===== config.mk =====
export PLATFORM = asap7
export DESIGN_NAME = clk_div_switch_flat
export DESIGN_NICKNAME = d
export VERILOG_FILES = /design/src/rtl/clk_div_switch_if.sv /design/src/rtl/clk_div_switch.sv /design/src/flat_wrapper.sv
export SDC_FILE = /design/constraint.sdc
export NUM_CORES = 1
export LEC_CHECK = 0
export BUFFER_PORTS_ARGS = -buffer_cell BUFx2_ASAP7_75t_R
export CELL_PAD_IN_SITES_DETAIL_PLACEMENT = 1
export CELL_PAD_IN_SITES_GLOBAL_PLACEMENT = 2
export CORE_MARGIN = 2.5
export CORE_UTILIZATION = 40
export CORNER = BC
export CTS_CLUSTER_SIZE = 25
export DETAILED_ROUTE_END_ITERATION = 6
export PLACE_DENSITY = 0.91
export SYNTH_ARGS = -nofsm -noshare
export SYNTH_HDL_FRONTEND = slang
export SYNTH_SLANG_ARGS = --single-unit

===== constraint.sdc =====
# times in ps, capacitances in fF
create_clock -name clk -period 275 [get_ports clk]
set_input_delay 13.75 -clock clk [delete_from_list [all_inputs] [get_ports clk]]
set_output_delay 13.75 -clock clk [all_outputs]
set_load 1 [all_outputs]

===== src/rtl/clk_div_switch_if.sv =====
// clk_div_switch_if: ratio-change handshake between control logic and the divider.
//   div_req  : request strobe (master -> divider)
//   div_val  : requested ratio, captured on accept (master -> divider)
//   div_busy : switch in progress, requests ignored (divider -> master)
//   div_done : one-cycle pulse when the new ratio starts (divider -> master)
//   div_cur  : ratio currently driving clk_o (divider -> master)
interface clk_div_switch_if #(
  parameter int unsigned CNT_W = 8
);
  logic             div_req;
  logic [CNT_W-1:0] div_val;
  logic             div_busy;
  logic             div_done;
  logic [CNT_W-1:0] div_cur;

  modport master (
    output div_req,
    output div_val,
    input  div_busy,
    input  div_done,
    input  div_cur
  );

  modport slave (
    input  div_req,
    input  div_val,
    output div_busy,
    output div_done,
    output div_cur
  );
endinterface


===== src/rtl/clk_div_switch.sv =====
// clk_div_switch: glitch-free programmable clock divider with run-time ratio change.
// The old ratio finishes its period, clk_o is held low for GUARD extra cycles, then
// the new ratio starts with a high phase on the same edge that pulses div_done.
//   clk    : source clock; all state lives in this domain
//   rst_n  : asynchronous active-low reset; aborts any switch in progress
//   bus    : slave side of clk_div_switch_if (div_req/div_val/div_busy/div_done/div_cur)
//   clk_o  : divided clock (flop output; gated clk while in bypass)
// Optional feature macro: CLK_DIV_SWITCH_BYPASS_EN -- div_val=1 selects clk_o = clk
// gated by a negedge enable flop. Undefined: div_val of 0 or 1 clamps to 2.
module clk_div_switch #(
  parameter int unsigned CNT_W   = 8,
  parameter int unsigned DEF_DIV = 2,
  parameter int unsigned GUARD   = 2
) (
  input  logic             clk,
  input  logic             rst_n,
  clk_div_switch_if.slave  bus,
  output logic             clk_o
);

  localparam int unsigned     G_W    = (GUARD > 1) ? $clog2(GUARD) : 1;
  localparam logic [G_W-1:0]  G_LAST = (GUARD == 0) ? '0 : G_W'(GUARD - 1);

  typedef enum logic [1:0] {
    ST_RUN,
    ST_DRAIN,
    ST_GUARD,
    ST_LOAD
  } state_t;

  state_t           state_q, state_d;
  logic [CNT_W-1:0] cnt_q, cnt_d;
  logic [CNT_W-1:0] cur_q, cur_d;
  logic [CNT_W-1:0] cap_q, cap_d;
  logic [G_W-1:0]   gcnt_q, gcnt_d;
  logic             clk_q, clk_d;
  logic             busy_q, busy_d;
  logic             done_q, done_d;

  logic [CNT_W-1:0] eff;
  logic [CNT_W-1:0] half;
  logic             cnt_last;
  logic             accept;
  logic             drain_exit;

`ifdef CLK_DIV_SWITCH_BYPASS_EN
  logic             byp_en;
  logic             byp_mode;
  assign byp_mode = (cur_q == CNT_W'(1));
`endif

  // Effective ratio for the requested value
  always_comb begin
`ifdef CLK_DIV_SWITCH_BYPASS_EN
    eff = (bus.div_val == '0) ? CNT_W'(2) : bus.div_val;
`else
    eff = (bus.div_val < CNT_W'(2)) ? CNT_W'(2) : bus.div_val;
`endif
  end

  assign half     = cur_q >> 1;
  assign cnt_last = (cnt_q == cur_q - CNT_W'(1));
  assign accept   = bus.div_req && !busy_q && (state_q == ST_RUN);

  // Next-state and next-output logic; clk_d reflects the phase of the current cnt,
  // so a reset cnt of 0 yields a rising clk_o on the first edge
  always_comb begin
    state_d    = state_q;
    cnt_d      = cnt_q;
    cur_d      = cur_q;
    cap_d      = cap_q;
    gcnt_d     = gcnt_q;
    clk_d      = clk_q;
    busy_d     = busy_q;
    done_d     = 1'b0;
    drain_exit = cnt_last;

    clk_d = (cnt_q < half);
    cnt_d = cnt_last ? '0 : cnt_q + CNT_W'(1);
`ifdef CLK_DIV_SWITCH_BYPASS_EN
    // In bypass the flop stays low; the old ratio ends once byp_en has dropped
    if (byp_mode) begin
      clk_d      = 1'b0;
      cnt_d      = '0;
      drain_exit = !byp_en;
    end
`endif

    // busy covers the done cycle, then releases
    if (done_q) busy_d = 1'b0;

    unique case (state_q)
      ST_RUN: begin
        if (accept) begin
          cap_d  = eff;
          busy_d = 1'b1;
          gcnt_d = '0;
          if (drain_exit) state_d = (GUARD == 0) ? ST_LOAD : ST_GUARD;
          else            state_d = ST_DRAIN;
        end
      end
      ST_DRAIN: begin
        if (drain_exit) begin
          gcnt_d  = '0;
          state_d = (GUARD == 0) ? ST_LOAD : ST_GUARD;
        end
      end
      ST_GUARD: begin
        clk_d  = 1'b0;
        cnt_d  = '0;
        gcnt_d = gcnt_q + G_W'(1);
        if (gcnt_q == G_LAST) state_d = ST_LOAD;
      end
      ST_LOAD: begin
        // New ratio starts: high phase position 0 is emitted on this edge
        cur_d   = cap_q;
        done_d  = 1'b1;
        state_d = ST_RUN;
        clk_d   = 1'b1;
        cnt_d   = CNT_W'(1);
`ifdef CLK_DIV_SWITCH_BYPASS_EN
        if (cap_q == CNT_W'(1)) begin
          clk_d = 1'b0;
          cnt_d = '0;
        end
`endif
      end
      default: state_d = ST_RUN;
    endcase
  end

  // State and output registers
  always_ff @(posedge clk or negedge rst_n) begin
    if (!rst_n) begin
      state_q <= ST_RUN;
      cnt_q   <= '0;
      cur_q   <= CNT_W'(DEF_DIV);
      cap_q   <= CNT_W'(DEF_DIV);
      gcnt_q  <= '0;
      clk_q   <= 1'b0;
      busy_q  <= 1'b0;
      done_q  <= 1'b0;
    end else begin
      state_q <= state_d;
      cnt_q   <= cnt_d;
      cur_q   <= cur_d;
      cap_q   <= cap_d;
      gcnt_q  <= gcnt_d;
      clk_q   <= clk_d;
      busy_q  <= busy_d;
      done_q  <= done_d;
    end
  end

`ifdef CLK_DIV_SWITCH_BYPASS_EN
  // Bypass gate enable changes only while clk is low, so no partial pulses
  always_ff @(negedge clk or negedge rst_n) begin
    if (!rst_n) begin
      byp_en <= 1'b0;
    end else if (state_q == ST_LOAD && cap_q == CNT_W'(1)) begin
      byp_en <= 1'b1;
    end else if (state_q == ST_DRAIN) begin
      byp_en <= 1'b0;
    end
  end

  assign clk_o = clk_q | (clk & byp_en);
`else
  assign clk_o = clk_q;
`endif

  assign bus.div_busy = busy_q;
  assign bus.div_done = done_q;
  assign bus.div_cur  = cur_q;

endmodule


===== src/flat_wrapper.sv =====
// flat-port wrapper written by rule: the top's interface ports become plain ports
module clk_div_switch_flat 
#(
  parameter int unsigned CNT_W   = 8,
  parameter int unsigned DEF_DIV = 2,
  parameter int unsigned GUARD   = 2
)
  (clk, rst_n, clk_o, bus_div_req, bus_div_val, bus_div_busy, bus_div_done, bus_div_cur);
  clk_div_switch_if #(.CNT_W(CNT_W)) bus_i ();
  input  logic clk;
  input  logic rst_n;
  output logic clk_o;
  input wire logic [$bits(bus_i.div_req)-1:0] bus_div_req;
  input wire logic [$bits(bus_i.div_val)-1:0] bus_div_val;
  output wire logic [$bits(bus_i.div_busy)-1:0] bus_div_busy;
  output wire logic [$bits(bus_i.div_done)-1:0] bus_div_done;
  output wire logic [$bits(bus_i.div_cur)-1:0] bus_div_cur;
  assign bus_i.div_req = bus_div_req;
  assign bus_i.div_val = bus_div_val;
  assign bus_div_busy = bus_i.div_busy;
  assign bus_div_done = bus_i.div_done;
  assign bus_div_cur = bus_i.div_cur;
  clk_div_switch #(.CNT_W(CNT_W), .DEF_DIV(DEF_DIV), .GUARD(GUARD)) u_core (.clk(clk), .rst_n(rst_n), .bus(bus_i), .clk_o(clk_o));
endmodule

==> results.toml, run 1 <==
[timing]
clock_skew_ps = 4.333
slew_viol_final = 0
max_freq_ghz = 4.528
layout_setup_ws_ps = 54.16
timing.setup.tns_ps = 0
tightest_slew_ps = 133.5
min_period_ps = 220.8
rsz0062_at_grt = "no"
finalCritPeriodShare_pct = 80.30
finalSetupViolations = 0
finalHoldViolations = 0
slew-limit-headroom_pct = 58.29

[floorplan]
dieWidth_um = 12.80
die_h_um = 12.80
io_pins = 22
rows = 28
dieArea_sq_um = 163.9
initial_utilization_pct = 41.71
core-area_sq_um = 58.38

[global_route]
grt.overflow.total = 0
grt_start_max_net_pins = 31
grt_pass1_wl_um = 813
grt_usage_pct = 3.856
grt_pass1_vias = 1677

[drt]
postRouteAntennaNets = 0
wl_per_cell_um = 1.765
vias_per_cell = 5.884
drc = 0
drt_iter0_drc = 39
wl_um = 503
firstDrtPassIters = 3
num_vias = 1677

[synthesis]
ys_seq_area_share_pct = 46.71
netlist_top_cells_area = "DFFASRHQNx1 (47%), AO21x1 (4.7%), NAND2x1 (4.7%), XNOR2x2 (4.0%), OA21x2 (3.8%)"
ys_warn_count = 1
synthCells = 160
synth_flop_cell = "DFFASRHQNx1"
netlist_area_sq_um = 24.35
yosys.area_share.adder_pct = 0.5389
yosys.area_share.simple_pct = 21.62
synth.avg_cell_area_sq_um = 0.1522
synth_comb_area_leader = "simple AND/OR/NAND/NOR gates"
yosys.area.top_type_share_pct = 46.71
synth_xor_area_share_pct = 7.246
yosys.cell_types.count = 37
async_reset_ff_share_pct = 100.0
synth-compound-area-share_pct = 17.84
yosysTopAreaCell = "DFFASRHQNx1"
synth-seq-cells = 30

[clock_tree]
cts_buffers = 5
cts_setup_buffers = 0
cts_tree = "done"
clock_sinks = 30
cts.path.max_buffers = 2
clockRootBuffer = "BUFx2"
insertion_delay_ps = 38
clk_pin_slew_ps = 21
htree_levels = 2

[cells_and_area]
layout-drive-gt1-share_pct = 37.99
seqCellArea_sq_um = 11.37
final_cell_mix = "BUFx2 (42), DFFASRHQNx1 (30), TIEHIx1 (30), INVx1 (19)"
antenna_cells = 0
multiInputGateArea_sq_um = 11.50
final_cells = 285
nFillCells = 407
syn_to_final_growth_pct = 24.13
final_common_cell = "BUFx2"
finalNetCount = 240

[placed_design]
place.gp.congestion = 0.5252
pre_cts_ws_ps = 57.40
place_inst = 262
dp_hpwl_um = 370
io_buffers = 21

[critical_path]
crit_path_end_kind = "flip-flop"
critPathSlowestCell = "DFFASRHQNx1"
r2r-start = "u_core.bus.div_cur[1]"
start_kind = "flip-flop"
worstPathArrival_ps = 255
crit_start = "u_core.bus.div_cur[1]"
critPathMaxStageDelay_ps = 61
path_max_fanout = 8
cp.required_ps = 309
cpLargestDelayFamily = "simple AND/OR/NAND/NOR gates"
crit_chain = "AND4x2 -> XNOR2x2 -> OR3x1 -> AO221x2 -> AND2x4 -> AND3x4"
r2r_setup_slack_ps = 54
crit_buf_inv = 0
reg2reg_to = "u_core.cnt_q[5]"
worstSetupPathType = "reg2reg"
worstRegToRegCells = 6

[power]
peakVddDrop_v = 0.002093
p_leak_nw = 17.16
finalPower_w = 0.0003500
power_density_nw_per_um2 = 11580

[hold_path]
holdCritStartpoint = "bus_div_val[3]"
hold_path_class = "in2reg"
min_to = "u_core.cap_q[3]"
whs_path_depth = 3

[run]
drv_cap = 0

[outcome]
outcome = "finished clean"
==> cells in the mapped netlist (5+ instances only) <==
master,instances
DFFASRHQNx1,30
INVx1,19
AO21x1,13
NAND2x1,13
OA21x2,9
NOR2x1,7
AND3x1,6
OR3x1,6
XNOR2x2,6
BUFx2,5
XOR2x2,5
==> state kept, by name, summed over array words and instances (netlist names) <==
register	flops
u_core.cap_q	8
u_core.bus.div_cur	8
u_core.gcnt_q	1
u_core.bus.div_busy	1
u_core.bus.div_done	1
u_core.clk_o	1
u_core.cnt_q	8
u_core.state_q	2
==> timing repair <==
action                                 CTS  global route
resized for setup                        0             0
hold buffers                            15             1
endpoints found under the hold margin   36             1
==> final cells by class <==
class / instances / share of cell area (%)
clock inverters: 1 / 0.2412
inverters: 19 / 2.750
clock buffers: 6 / 1.785
well taps: 56 / 5.403
repair buffers: 40 / 9.793
flip-flops and latches: 30 / 37.63
tie cells: 30 / 4.342
multi-input cells: 103 / 38.06
==> worst max-delay path by stage <==
stage / cells past startpoint / endpoint
after global routing: 6 / u_core.cnt_q[5]
after floorplan: 7 / u_core.state_q[1]
after detailed placement: 6 / u_core.cnt_q[7]
after global placement: 6 / u_core.cnt_q[0]
after CTS: 6 / u_core.cnt_q[4]
final: 6 / u_core.cnt_q[5]
==> metrics by stage <==
step	util [%]	hold WS [ps]	cell area, sq um
5_1_grt	51.77	0.4056	30.22
4_1_cts	51.65	0.1253	30.15
3_3_place_gp	48.73	27.68	28.45
6_report	51.77	1.413	30.22
2_1_floorplan	-	-12.04	25.62
3_5_place_dp	48.73	28.55	28.45
==> power by group <==
part	internal [W]	leakage, nW	switching, W
Clock	0.0000427	0.419	0.0000573
Combinational	0.0000324	13.1	0.0000260
Sequential	0.000170	3.62	0.0000220
Total	0.000245	17.2	0.000105
==> cell families after synthesis <==
kind of cell / count (synthesis)
flip-flops: 30
other: 1
AND/OR/NAND/NOR: 52
XOR/XNOR: 11
buffers and inverters: 26
AO/OA/AOI/OAI: 39
adder cells (fa/ha/maj): 1
==> metal layers <==
metal  global-route usage [%]  wire (um)  up-vias
M7                          0          0        -
M4                      2.347         55       15
M1                          -          -      649
M3                      7.889        256       77
M2                      7.411        179      936
M5                      1.085         12        0
M6                          0          0        0
==> worst register-to-register path: stages, from the launching register on <==
cell         delay, ps
DFFASRHQNx1         61
AND4x2              39
XNOR2x2             28
OR3x1               22
AO221x2             30
AND2x4              20
AND3x4              19
(Power assumes the default switching activity.)
==> run 2, diff against run 1 <==
==> constraint.sdc (replaced) <==
# times in ps, capacitances in fF
create_clock -name clk -period 220 [get_ports clk]
set_input_delay 11 -clock clk [delete_from_list [all_inputs] [get_ports clk]]
set_output_delay 11 -clock clk [all_outputs]
set_load 1 [all_outputs]
==> run 2 against run 1 <==
Effect of this change: sequential share of layout area down 1.7 points; global-route usage up 0.42 points; largest cell class unchanged; sequential power up 24%.
==> results.toml, run 2 (synthesized netlist as in run 1, its figures left out) <==
[outcome]
outcome = "finished clean"

[critical_path]
crit_chain = "AND4x2 -> XNOR2x2 -> OR3x1 -> AO221x2 -> AND2x4 -> NOR3x1"
critPathMaxStageDelay_ps = 52
critPathSlowestCell = "DFFASRHQNx1"
worstSetupPathType = "reg2reg"
crit_path_end_kind = "flip-flop"
crit_cells = 6
cp.required_ps = 244
start_kind = "flip-flop"
path_max_fanout = 8
worstPathArrival_ps = 237
cpLargestDelayFamily = "simple AND/OR/NAND/NOR gates"
worstRegToRegCells = 6
crit_buf_inv = 0

[floorplan]
core-area_sq_um = 58.38
dieWidth_um = 12.80
initial_utilization_pct = 41.71
rows = 28
io_pins = 22
dieArea_sq_um = 163.9
die_h_um = 12.80

[cells_and_area]
final_cells = 299
fin_area_sq_um = 31.62
syn_to_final_growth_pct = 29.88
final_cell_mix = "BUFx2 (45), DFFASRHQNx1 (30), TIEHIx1 (30), INVx1 (19)"
finalNetCount = 253
antenna_cells = 0
layout-drive-gt1-share_pct = 41.56
final_common_cell = "BUFx2"

[timing]
finalCritPeriodShare_pct = 97.02
tightest_slew_ps = 94.50
finalSetupViolations = 0
rsz0062_at_grt = "no"
clock_skew_ps = 4.328
timing.setup.tns_ps = 0
finalHoldViolations = 0
max_freq_ghz = 4.685
slew_viol_final = 0
layout_setup_ws_ps = 6.553
slew-limit-headroom_pct = 70.47
min_period_ps = 213.4

[clock_tree]
cts_buffers = 5
cts_setup_buffers = 0
clk_pin_slew_ps = 25
clock_sinks = 30
clockRootBuffer = "BUFx2"
cts.path.max_buffers = 2
insertion_delay_ps = 39
htree_levels = 2
cts_tree = "done"

[global_route]
grt_pass1_vias = 1750
grt_pass1_wl_um = 881
grt_usage_pct = 4.279
grt.overflow.total = 0
grt_start_max_net_pins = 29

[drt]
wl_per_cell_um = 1.870
vias_per_cell = 6.007
num_vias = 1796
firstDrtPassIters = 4
drc = 0
postRouteAntennaNets = 0
drt_iter0_drc = 23
wl_um = 559

[run]
drv_cap = 0

[placed_design]
io_buffers = 21
place.gp.congestion = 0.5456
place_area_sq_um = 29.38
pre_cts_ws_ps = 13.25
place_inst = 272
dp_hpwl_um = 401.1

[power]
p_leak_nw = 18.84
peakVddDrop_v = 0.002398
power_density_nw_per_um2 = 15060

[hold_path]
whs_path_depth = 4
hold_path_class = "in2reg"
run 2: changes by cell type in the layout (fill, tap and decap cells not counted):
| cell | before | now |
|---|---|---|
| BUFx12 | 0 | 1 |
| BUFx3 | 3 | 12 |
| INVx3 | 1 | 0 |
| BUFx2 | 42 | 45 |
| BUFx6f | 0 | 1 |
| INVx4 | 0 | 1 |
run 2: repair_timing:
action / in CTS / in global routing
resized for setup: 0 / 0
hold endpoints to repair: 36 / 0
hold buffers: 19 / 0
run 2: cell type report:
| type | count | area, sq um |
|---|---|---|
| Multi-Input combinational cell | 103 | 11.50 |
| Timing Repair Buffer | 53 | 4.112 |
| Clock buffer | 7 | 0.7727 |
| Sequential cell | 30 | 11.37 |
| Inverter | 19 | 0.8311 |
| Tap cell | 56 | 1.633 |
| Clock inverter | 1 | 0.08748 |
| Fill cell | 427 | 26.75 |
| Tie cell | 30 | 1.312 |
run 2: stage by stage:
| step | utilization, % | hold WS [ps] | total power (W) |
|---|---|---|---|
| 2_1_floorplan | - | -14.79 | 0.0002946 |
| 3_3_place_gp | 50.32 | 25.34 | 0.0003091 |
| 3_5_place_dp | 50.32 | 25.80 | 0.0003100 |
| 4_1_cts | 54.17 | 5.491 | 0.0004739 |
| 5_1_grt | 54.17 | 5.217 | 0.0004891 |
| 6_report | 54.17 | 7.416 | 0.0004763 |
run 2: worst register-to-register path, stage delays in order, from the launching register on:
cell         delay (ps)
DFFASRHQNx1          52
AND4x2               37
XNOR2x2              28
OR3x1                23
AO221x2              30
AND2x4               20
NOR3x1               10
run 2: routing by layer:
layer	global-route usage [%]	share of wire, %	routed length (um)
M7	0	0	0
M6	0	0	0
M5	1.455	4.3	24
M4	2.347	11	62
M3	9.116	52	290
M2	7.816	33	183
run 2: power breakdown:
part           switching (W)   total, W  internal (W)
registers          0.0000270   0.000239      0.000212
logic              0.0000341  0.0000755     0.0000414
clock network      0.0000777   0.000162     0.0000843
run 2: path summary, 6_finish.rpt:
| path | start | to | slack [ps] |
|---|---|---|---|
| setup reg to reg | u_core.bus.div_cur[3] | u_core.state_q[1] | 7 |
| max in group asynchronous | rst_n | u_core.gcnt_q | 163 |
| hold / removal | bus_div_val[0] | u_core.cap_q[0] | 7 |
| setup / recovery | u_core.bus.div_cur[3] | u_core.state_q[1] | 7 |
| min in group asynchronous | rst_n | u_core.cnt_q[7] | 8 |
| hold reg to reg | u_core.cap_q[1] | u_core.cap_q[1] | 41 |
==> run 3, diff against run 2 <==
--- a/config.mk
+++ b/config.mk
@@ -13,7 +13,7 @@
 export CORNER = BC
 export CTS_CLUSTER_SIZE = 25
 export DETAILED_ROUTE_END_ITERATION = 6
-export PLACE_DENSITY = 0.91
+export PLACE_DENSITY_LB_ADDON = 0.25
 export SYNTH_ARGS = -nofsm -noshare
 export SYNTH_HDL_FRONTEND = slang
 export SYNTH_SLANG_ARGS = --single-unit
==> run 3 against run 2 <==
Effect of this change: clock power down 33%; sequential share of layout area up 0.56 points; flip-flop and latch count unchanged; non-clock buffer count down 1; critical path depth unchanged; critical path type unchanged; highest routed layer unchanged.
==> results.toml, run 3 (synthesized netlist as in run 1, its figures left out) <==
[power]
power_density_nw_per_um2 = 13550
p_leak_nw = 18.33
peakVddDrop_v = 0.002245
finalPower_w = 0.0004220

[placed_design]
io_buffers = 21
dp_hpwl_um = 405.5
place.gp.congestion = 0.5359

[clock_tree]
cts_buffers = 5
cts.path.max_buffers = 2
clk_pin_slew_ps = 20
clock_sinks = 30
clockRootBuffer = "BUFx2"
cts_tree = "done"
htree_levels = 2
insertion_delay_ps = 36
cts_setup_buffers = 0

[critical_path]
critPathMaxStageDelay_ps = 53
cp.required_ps = 244
critPathSlowestCell = "DFFASRHQNx1"
worstSetupPathType = "reg2reg"
crit_buf_inv = 0
cpLargestDelayFamily = "simple AND/OR/NAND/NOR gates"
path_max_fanout = 8
crit_chain = "AND4x2 -> XNOR2x2 -> OR3x1 -> AO221x2 -> AND2x4 -> NOR3x1"
worstPathArrival_ps = 234
start_kind = "flip-flop"
crit_path_end_kind = "flip-flop"

[global_route]
grt_start_max_net_pins = 31
grt_pass1_vias = 1768
grt_usage_pct = 4.056
grt_pass1_wl_um = 853
grt.overflow.total = 0

[floorplan]
rows = 28
io_pins = 22
initial_utilization_pct = 41.71
die_h_um = 12.80
dieArea_sq_um = 163.9
core-area_sq_um = 58.38
dieWidth_um = 12.80

[cells_and_area]
final_common_cell = "BUFx2"
layout-drive-gt1-share_pct = 41.08
final_cell_mix = "BUFx2 (46), DFFASRHQNx1 (30), TIEHIx1 (30), INVx1 (19)"
syn_to_final_growth_pct = 27.90
nFillCells = 423
antenna_cells = 0
finalNetCount = 252

[drt]
wl_per_cell_um = 1.774
wl_um = 527
firstDrtPassIters = 3
drt_iter0_drc = 33
num_vias = 1734
vias_per_cell = 5.838
drc = 0
postRouteAntennaNets = 0

[timing]
min_period_ps = 210.7
slew-limit-headroom_pct = 67.00
finalCritPeriodShare_pct = 95.78
tightest_slew_ps = 105.6
rsz0062_at_grt = "no"
clock_skew_ps = 2.672
finalSetupViolations = 0
finalHoldViolations = 0
slew_viol_final = 0
timing.setup.tns_ps = 0
max_freq_ghz = 4.746

[run]
drv_cap = 0

[outcome]
outcome = "finished clean"

[hold_path]
hold_path_class = "in2reg"
run 3: cell count changes in the layout (fill, tap and decap cells not counted), sizes merged:
cell,before,now
BUF,60,59
INV,20,19
run 3: through the flow:
| step | worst slack, ps | hold slack (ps) | utilization, % | cell area [sq um] | std cells |
|---|---|---|---|---|---|
| floorplan | 13.48 | -14.79 | - | 25.62 | 189 |
| global placement | 15.01 | 24.84 | 50.22 | 29.32 | 272 |
| detailed placement | 12.17 | 25.82 | 50.22 | 29.32 | 272 |
| CTS | 9.089 | 0.6840 | 53.22 | 31.07 | 296 |
| global route | 4.836 | 8.858 | 53.35 | 31.14 | 297 |
| finish | 9.292 | 8.823 | 53.35 | 31.14 | 297 |
run 3: repair_timing:
action	4_1_cts	5_1_grt
endpoints found under the setup margin	0	0
hold endpoints to repair	36	1
gates resized for setup	0	0
hold buffers	17	1
run 3: path summary, 6_finish.rpt:
path,from,end,slack [ps],cells after the start
worst min-delay path,bus_div_req,u_core.bus.div_busy,9,3
worst max register to register,u_core.bus.div_cur[2],u_core.state_q[1],9,6
min in group asynchronous,rst_n,u_core.clk_o,10,3
max in group asynchronous,rst_n,u_core.cap_q[1],158,3
worst min register to register,u_core.cap_q[1],u_core.cap_q[1],41,1
worst max-delay path,u_core.bus.div_cur[2],u_core.state_q[1],9,6
run 3: cell type report:
class / count / area, sq um / share of cell area [%]
tie cells: 30 / 1.312 / 4.213
flip-flops and latches: 30 / 11.37 / 36.52
clock buffers: 7 / 0.5103 / 1.639
repair buffers: 52 / 3.980 / 12.78
multi-input cells: 103 / 11.50 / 36.94
well taps: 56 / 1.633 / 5.243
inverters: 19 / 0.8311 / 2.669
run 3: power by group:
| group | switching [W] | internal, W | total (W) | leakage [nW] |
|---|---|---|---|---|
| clock network | 0.0000667 | 0.0000422 | 0.000109 | 0.304 |
| logic | 0.0000323 | 0.0000411 | 0.0000734 | 14.4 |
| registers | 0.0000275 | 0.000212 | 0.000240 | 3.62 |
run 3: tightest hold or removal path, delay by kind of cell:
family                 cells  cell delay (ps)
AND/OR/NAND/NOR            1               20
buffers and inverters      1               10
AO/OA/AOI/OAI              1               17
run 3: per-layer routing:
metal / GRT usage [%] / up-vias / wire, um
M1: - / 673 / -
M2: 7.548 / 978 / 185
M3: 8.750 / 64 / 283
M4: 2.129 / 19 / 43
M5: 1.159 / 0 / 14
M6: 0 / 0 / 0
M7: 0 / - / 0
